==> config.mk <==
export PLATFORM = asap7
export DESIGN_NAME = frame_readback
export DESIGN_NICKNAME = d
export VERILOG_FILES = /design/src/rtl/frame_pkg.sv /design/src/rtl/frame_readback.sv
export SDC_FILE = /design/constraint.sdc
export NUM_CORES = 1
export LEC_CHECK = 0
export ABC_AREA = 1
export BUFFER_PORTS_ARGS = -buffer_cell BUFx2_ASAP7_75t_R
export CAP_MARGIN = 40
export CORE_MARGIN = 1
export CORE_UTILIZATION = 45
export CORNER = TC
export DETAILED_ROUTE_END_ITERATION = 16
export GPL_ROUTABILITY_DRIVEN = 1
export PLACE_DENSITY = 0.64
export SLEW_MARGIN = 20
export SYNTH_ARGS = -nofsm -noshare
export SYNTH_HDL_FRONTEND = slang
export SYNTH_SLANG_ARGS = --single-unit
==> constraint.sdc <==
# times in ps, capacitances in fF
create_clock -name clock -period 510 [get_ports clock]
set_clock_uncertainty 15 [all_clocks]
set_input_delay 51 -clock clock [delete_from_list [all_inputs] [get_ports clock]]
set_output_delay 51 -clock clock [all_outputs]
set_load 3 [all_outputs]
==> src/rtl/frame_pkg.sv <==
// Shared frame definitions for the panel frame-buffer read and write paths.
// Holds the readback FSM state encoding, default panel dimensions and the frame length helper.
package frame_pkg;

  typedef enum logic [2:0] {
    IDLE,
    READ,
    WAIT,
    SEND,
    CSUM,
    FIN
  } frame_state_t;

  localparam int PANEL_HEIGHT = 16;
  localparam int PANEL_WIDTH  = 32;

  function automatic int frame_len(input int height, input int width);
    return height * width;
  endfunction

endpackage

==> src/rtl/frame_readback.sv <==
// Streams frame-buffer bytes 0..N-1 (plus a mod-256 sum byte under FRAME_READBACK_CHECKSUM_EN) to the UART TX.
// Latency: first tx_valid 3 cycles after start (READ, WAIT, SEND); 3-cycle byte spacing with tx_ready high.
// Backpressure: holds tx_valid/tx_data in SEND until tx_ready; stalls indefinitely, start ignored unless IDLE.
module frame_readback
  import frame_pkg::*;
#(
  parameter int HEIGHT     = PANEL_HEIGHT,
  parameter int WIDTH      = PANEL_WIDTH,
  parameter int ADDR_WIDTH = 16,
  parameter int DATA_WIDTH = 8
) (
  input  logic                  clock,
  input  logic                  reset_n,
  input  logic                  start,
  output logic                  busy,
  output logic                  done,
  output logic                  rd_en,
  output logic [ADDR_WIDTH-1:0] rd_addr,
  input  logic [DATA_WIDTH-1:0] rd_data,
  output logic [7:0]            tx_data,
  output logic                  tx_valid,
  input  logic                  tx_ready
);

  localparam int N = frame_len(HEIGHT, WIDTH);
  localparam logic [ADDR_WIDTH-1:0] LAST_ADDR = ADDR_WIDTH'(N - 1);

  frame_state_t          state_q;
  frame_state_t          state_d;
  logic [ADDR_WIDTH-1:0] count_q;
  logic [7:0]            byte_q;
  logic                  pixel_hs;

  // Derived from state rather than tx_valid to keep the handshake free of comb feedback.
  assign pixel_hs = (state_q == SEND) && tx_ready;
  assign rd_addr  = count_q;

  always_ff @(posedge clock or negedge reset_n) begin
    if (!reset_n) begin
      state_q <= IDLE;
      count_q <= '0;
      byte_q  <= '0;
    end else begin
      state_q <= state_d;
      if (state_q == WAIT) begin
        byte_q <= 8'(rd_data);
      end
      if (state_q == FIN) begin
        count_q <= '0;
      end else if (pixel_hs && (count_q != LAST_ADDR)) begin
        count_q <= count_q + ADDR_WIDTH'(1);
      end
    end
  end

`ifdef FRAME_READBACK_CHECKSUM_EN
  logic [7:0] sum_q;

  always_ff @(posedge clock or negedge reset_n) begin
    if (!reset_n) begin
      sum_q <= '0;
    end else if ((state_q == IDLE) && start) begin
      sum_q <= '0;
    end else if (pixel_hs) begin
      sum_q <= sum_q + byte_q;
    end
  end
`endif

  always_comb begin
    state_d  = state_q;
    busy     = 1'b0;
    done     = 1'b0;
    rd_en    = 1'b0;
    tx_valid = 1'b0;
    tx_data  = byte_q;
    unique case (state_q)
      IDLE: begin
        if (start) state_d = READ;
      end
      READ: begin
        busy    = 1'b1;
        rd_en   = 1'b1;
        state_d = WAIT;
      end
      WAIT: begin
        busy    = 1'b1;
        state_d = SEND;
      end
      SEND: begin
        busy     = 1'b1;
        tx_valid = 1'b1;
        if (tx_ready) begin
`ifdef FRAME_READBACK_CHECKSUM_EN
          state_d = (count_q == LAST_ADDR) ? CSUM : READ;
`else
          state_d = (count_q == LAST_ADDR) ? FIN : READ;
`endif
        end
      end
`ifdef FRAME_READBACK_CHECKSUM_EN
      CSUM: begin
        busy     = 1'b1;
        tx_valid = 1'b1;
        tx_data  = sum_q;
        if (tx_ready) state_d = FIN;
      end
`endif
      FIN: begin
        done    = 1'b1;
        state_d = IDLE;
      end
      default: state_d = IDLE;
    endcase
  end

endmodule

Word level (Yosys, flattened, before mapping). Cells that the tools add are included.

Equality and inequality tests: 8. Multiplexer cells: 10. Reduce and logical (&&, ||, !) cells: 6. $add $sub $neg: 1.

Operators with widths (count): 2-to-1 mux 16 bit (2); adder 16 x 1 -> 16 bit (second input constant) (1); == test 16 x 9 -> 1 bit (second input constant) (1); != test 16 x 9 -> 1 bit (second input constant) (1); case mux 3 bit (4 select lines) (1); 2-to-1 mux 3 bit (3); == test 3 x 2 -> 1 bit (second input constant) (2); 2-to-1 mux 1 bit (4); != test 2 bit (second input constant) (2); == test 3 x 1 -> 1 bit (second input constant) (1); == test 3 bit (second input constant) (1); logical NOT 3 bit (1); OR reduction 3 bit (1); logical AND 1 bit (2); AND reduction 2 bit (1); nonzero test 2 bit (1).

Bits in registers: 27. Bits of input ports: 12. Word-level logic and storage cells: 28.

Longest topological paths before layout.
Word-level depth: 5. Gate-level depth with buffers: 8.

Worst setup path before layout. Ideal clock, no wire load.

Path kind: reg2reg. Start point: reg count_q[8], in the netlist rd_addr[8]. End point: reg count_q[14], in the netlist rd_addr[14]. Cell stages (with the launch flop): 8. Clock period less this slack: 299.7 ps. Path slack: 210.3 ps. Library setup time: 27.5 ps. Required time: 467.5 ps. Data arrival time: 257.2 ps. Path buffers: 0. Cell sequence: DFFASRHQNx1 INVx5 NAND2x2 NOR2x2 AND2x4 AOI21x1 NOR2x2 OAI21x1.

Word-level cells in the longest chain between the ends: 3.

RTL lines: start, declared (RTL line frame_readback.sv:30) `logic [ADDR_WIDTH-1:0] count_q;`; start signal, assigned (RTL line frame_readback.sv:51) `count_q <= count_q + ADDR_WIDTH'(1);`; adder 16 x 1 -> 16 bit or != test 16 x 9 -> 1 bit (tied branches) (RTL line frame_readback.sv:51, frame_readback.sv:50); 2-to-1 mux 16 bit or logical AND 1 bit (tied branches) (RTL line frame_readback.sv:50) `end else if (pixel_hs && (count_q != LAST_ADDR)) begin`; 2-to-1 mux 16 bit or nonzero test 2 bit (tied branches).

Several ways; a longest one is shown, not always the timed one. The select of a mux whose other input is x is not followed. A chain may end at the register's enable or synchronous reset.

Worst setup path in the final report.
Start point: reg state_q[0]. End point: reg count_q[6], in the netlist rd_addr[6].

Word-level cells in the longest chain between the ends: 4.

RTL lines: start, declared (RTL line frame_readback.sv:28) `frame_state_t state_q;`; start signal, assigned (RTL line frame_readback.sv:44) `state_q <= state_d;`; == test 3 x 2 -> 1 bit (RTL line frame_readback.sv:35) `assign pixel_hs = (state_q == SEND) && tx_ready;`; logical AND 1 bit (RTL line frame_readback.sv:35); logical AND 1 bit (RTL line frame_readback.sv:50); nonzero test 2 bit (no line).

Several ways; a longest one is shown, not always the timed one.

==> results.ini <==
[timing]
final-hold-violation-count = 0
slew_viol_final = 0
worst_slack_ps = 140
rsz0062_at_grt = false
fin_crit_sh_pct = 72.5
setup_tns_ps = 0
worst_pin_slew_ps = 179
max_slew_margin_pct = 43.9
setup_violations = 0
fmax_ghz = 2.70
fin_crit_ps = 370

[finish]
stdcell_count = 326
area_growth_pct = 21.2
drive_gt1_share_pct = 26.3
final_net_count = 283
antenna_cells = 0
fillers = 356

[critical_path]
startpoint_type = register
rrSetupSlack_ps = 140
crit_path_end_kind = register
rr_worst_depth = 7
cp_max_fo = 13
critPathKind = register to register
crit_required_ps = 528
worstPathArrival_ps = 388
r2r-end = rd_addr[6]
regToRegStartpoint = state_q[0]

[logic_synthesis]
synthSimpleGateAreaFrac_pct = 34.3
synth_comb_area_leader = simple AND/OR/NAND/NOR gates
synth_compound_area_share_pct = 16.7
syn_area_um2 = 27.0
synth_xor_area_share_pct = 2.96
ys.warnings.count = 1
synth.distinct_cells = 25
synth_seq_cells = 27
synthCells = 203
ys_seq_area_share_pct = 37.8
synth.avg_cell_area_um2 = 0.133
synth_adder_area_share_pct = 0

[routing]
vias_per_cell = 5.68
wirelength_um = 481
drc = 0
ant_nets = 0
wl_m4_um = 25
wl_m2_um = 192
drtIter0Drc = 17
wl_m3_um = 241
vias = 1851
first_pass_iters = 4
wl_per_cell_um = 1.48

[floorplanning]
die-area_um2 = 95.1
ioPinCount = 40
core_um2 = 58.4
die_x_um = 9.75
num_rows = 28
die_h_um = 9.75
initial_core_util_pct = 46.3

[placement]
port_buffers = 39
place_inst = 321
hpwlAfterDp_um = 381
pre_cts_slack_ps = 141
gp_congestion = 0.542

[clock_tree]
path_clk_slew_ps = 47
cts.htree.levels = 1
cts_buffers = 3
cts-root-buf = BUFx2
clockBufferDepth = 2
clock_sinks = 27
clk_latency_ps = 52
cts_tree = done
postCtsSetupBuffers = 0

[power_and_ir_drop]
ir_worst_vdd_uv = 1900
power_density_mw_per_mm2 = 8100
p_leak_nw = 23.8

[run_status]
status = finished clean

[global_route]
first_global_vias = 1838
grt-ovfl-total = 0
grt_pass1_wl_um = 799
gr-usage-all-layers_pct = 6.41
grt_max_degree = 28

[hold_path]
worstHoldPathCells = 3
hold_start = rd_data[2]
holdPathEnd = tx_data[2]
hp-class = input port to register

[run]
drv_cap = 0

==> kinds of logic (layout without fill, tap and decap cells) <==
| group | count (synthesis) | after routing |
|---|---|---|
| flip-flops | 27 | 27 |
| XOR/XNOR | 5 | 5 |
| buffers and inverters | 39 | 80 |
| AO/OA/AOI/OAI | 42 | 42 |
| AND/OR/NAND/NOR | 89 | 89 |
| other | 1 | 27 |
==> per-stage QoR <==
stage | cell area [µm²] | utilization (%) | power [mW] | hold WS [ps]
2_1_floorplan | 28.2 | - | 0.206 | 14.8
3_3_place_gp | 32.3 | 55.3 | 0.235 | 51.6
3_5_place_dp | 32.3 | 55.3 | 0.235 | 52.5
4_1_cts | 32.8 | 56.2 | 0.269 | 5.12
5_1_grt | 32.8 | 56.2 | 0.277 | 4.10
6_report | 32.8 | 56.2 | 0.266 | 7.43
==> cell usage after synthesis <==
master	instances	area [µm²]
INVx6	1	0.117
NAND2x1	24	2.10
AO21x1	12	1.05
BUFx3	1	0.0875
OA21x2	2	0.204
NAND3x1	10	1.60
INVx1	30	1.31
NOR2x1	24	2.10
BUFx6f	2	0.292
NOR2x2	7	1.02
DFFASRHQNx1	27	10.2
AND2x2	2	0.175
AOI21x1	9	1.05
AND3x1	14	1.22
AND2x4	1	0.146
INVx2	2	0.117
AND3x4	1	0.204
OAI21x1	19	2.22
NAND2x2	3	0.437
INVx5	1	0.102
BUFx2	1	0.0729
TIEHIx1	1	0.0437
INVx3	1	0.0729
XOR2x2	5	0.802
OR3x1	3	0.262
==> where the power goes <==
part | internal, mW | leakage (nW) | switching (mW)
sequential | 0.0732 | 4.22 | 0.0179
clock | 0.0143 | 0.512 | 0.0191
combinational | 0.0556 | 19.1 | 0.0854
==> layout make-up <==
class / count / area, µm² / area share [%]
tie cells: 27 / 1.18 / 3.60
repair buffers: 41 / 3.00 / 9.16
inverters: 35 / 1.72 / 5.25
clock buffers: 4 / 0.423 / 1.29
well taps: 56 / 1.63 / 4.98
flip-flops and latches: 27 / 10.2 / 31.2
multi-input cells: 136 / 14.6 / 44.5
==> flip-flops by register name, summed over array words and instances (netlist names) <==
| register | flops |
|---|---|
| state_q | 3 |
| tx_data | 8 |
| rd_addr | 16 |
==> placed cells by master, fill, tap and decap left out, drive strengths merged <==
cell       count
NAND3         10
XOR2           5
TIEHI         27
AOI21          9
OAI21         19
AND2           3
INV           35
AO21          12
NAND2         27
OR3            3
BUF           45
DFFASRHQN     27
NOR2          31
AND3          15
OA21           2
==> worst max-delay path by stage <==
stage / slack (ps) / to / from
floorplan: 210 / rd_addr[14] / rd_addr[8]
global placement: 149 / rd_addr[6] / state_q[0]
detailed placement: 141 / rd_addr[6] / state_q[0]
CTS: 137 / rd_addr[6] / state_q[0]
global route: 122 / rd_addr[6] / state_q[0]
finish: 140 / rd_addr[6] / state_q[0]
==> per-layer routing <==
layer  up-vias  share of wire [%]  GRT usage (%)
M1         745                  -              -
M2        1003                 40           13.9
M3          76                 50           13.3
M4          27                5.2           1.43
M5           0                4.4           2.42
M6           0                  0              0
M7           -                  0              0
==> worst max-delay path, stage by stage (launching register included) <==
cell and delay, ps:
DFFASRHQNx1 106, INVx6 19, NAND2x1 27, NOR2x2 27, INVx1 58, BUFx3 56, OAI21x1 21, AOI21x1 18
==> timing repair <==
action                                  in CTS  in global routing
endpoints found under the setup margin       0                  0
resized for setup                            0                  0
hold buffers                                 1                  0
hold endpoints to repair                    27                  0
(Power assumes the default switching activity.)
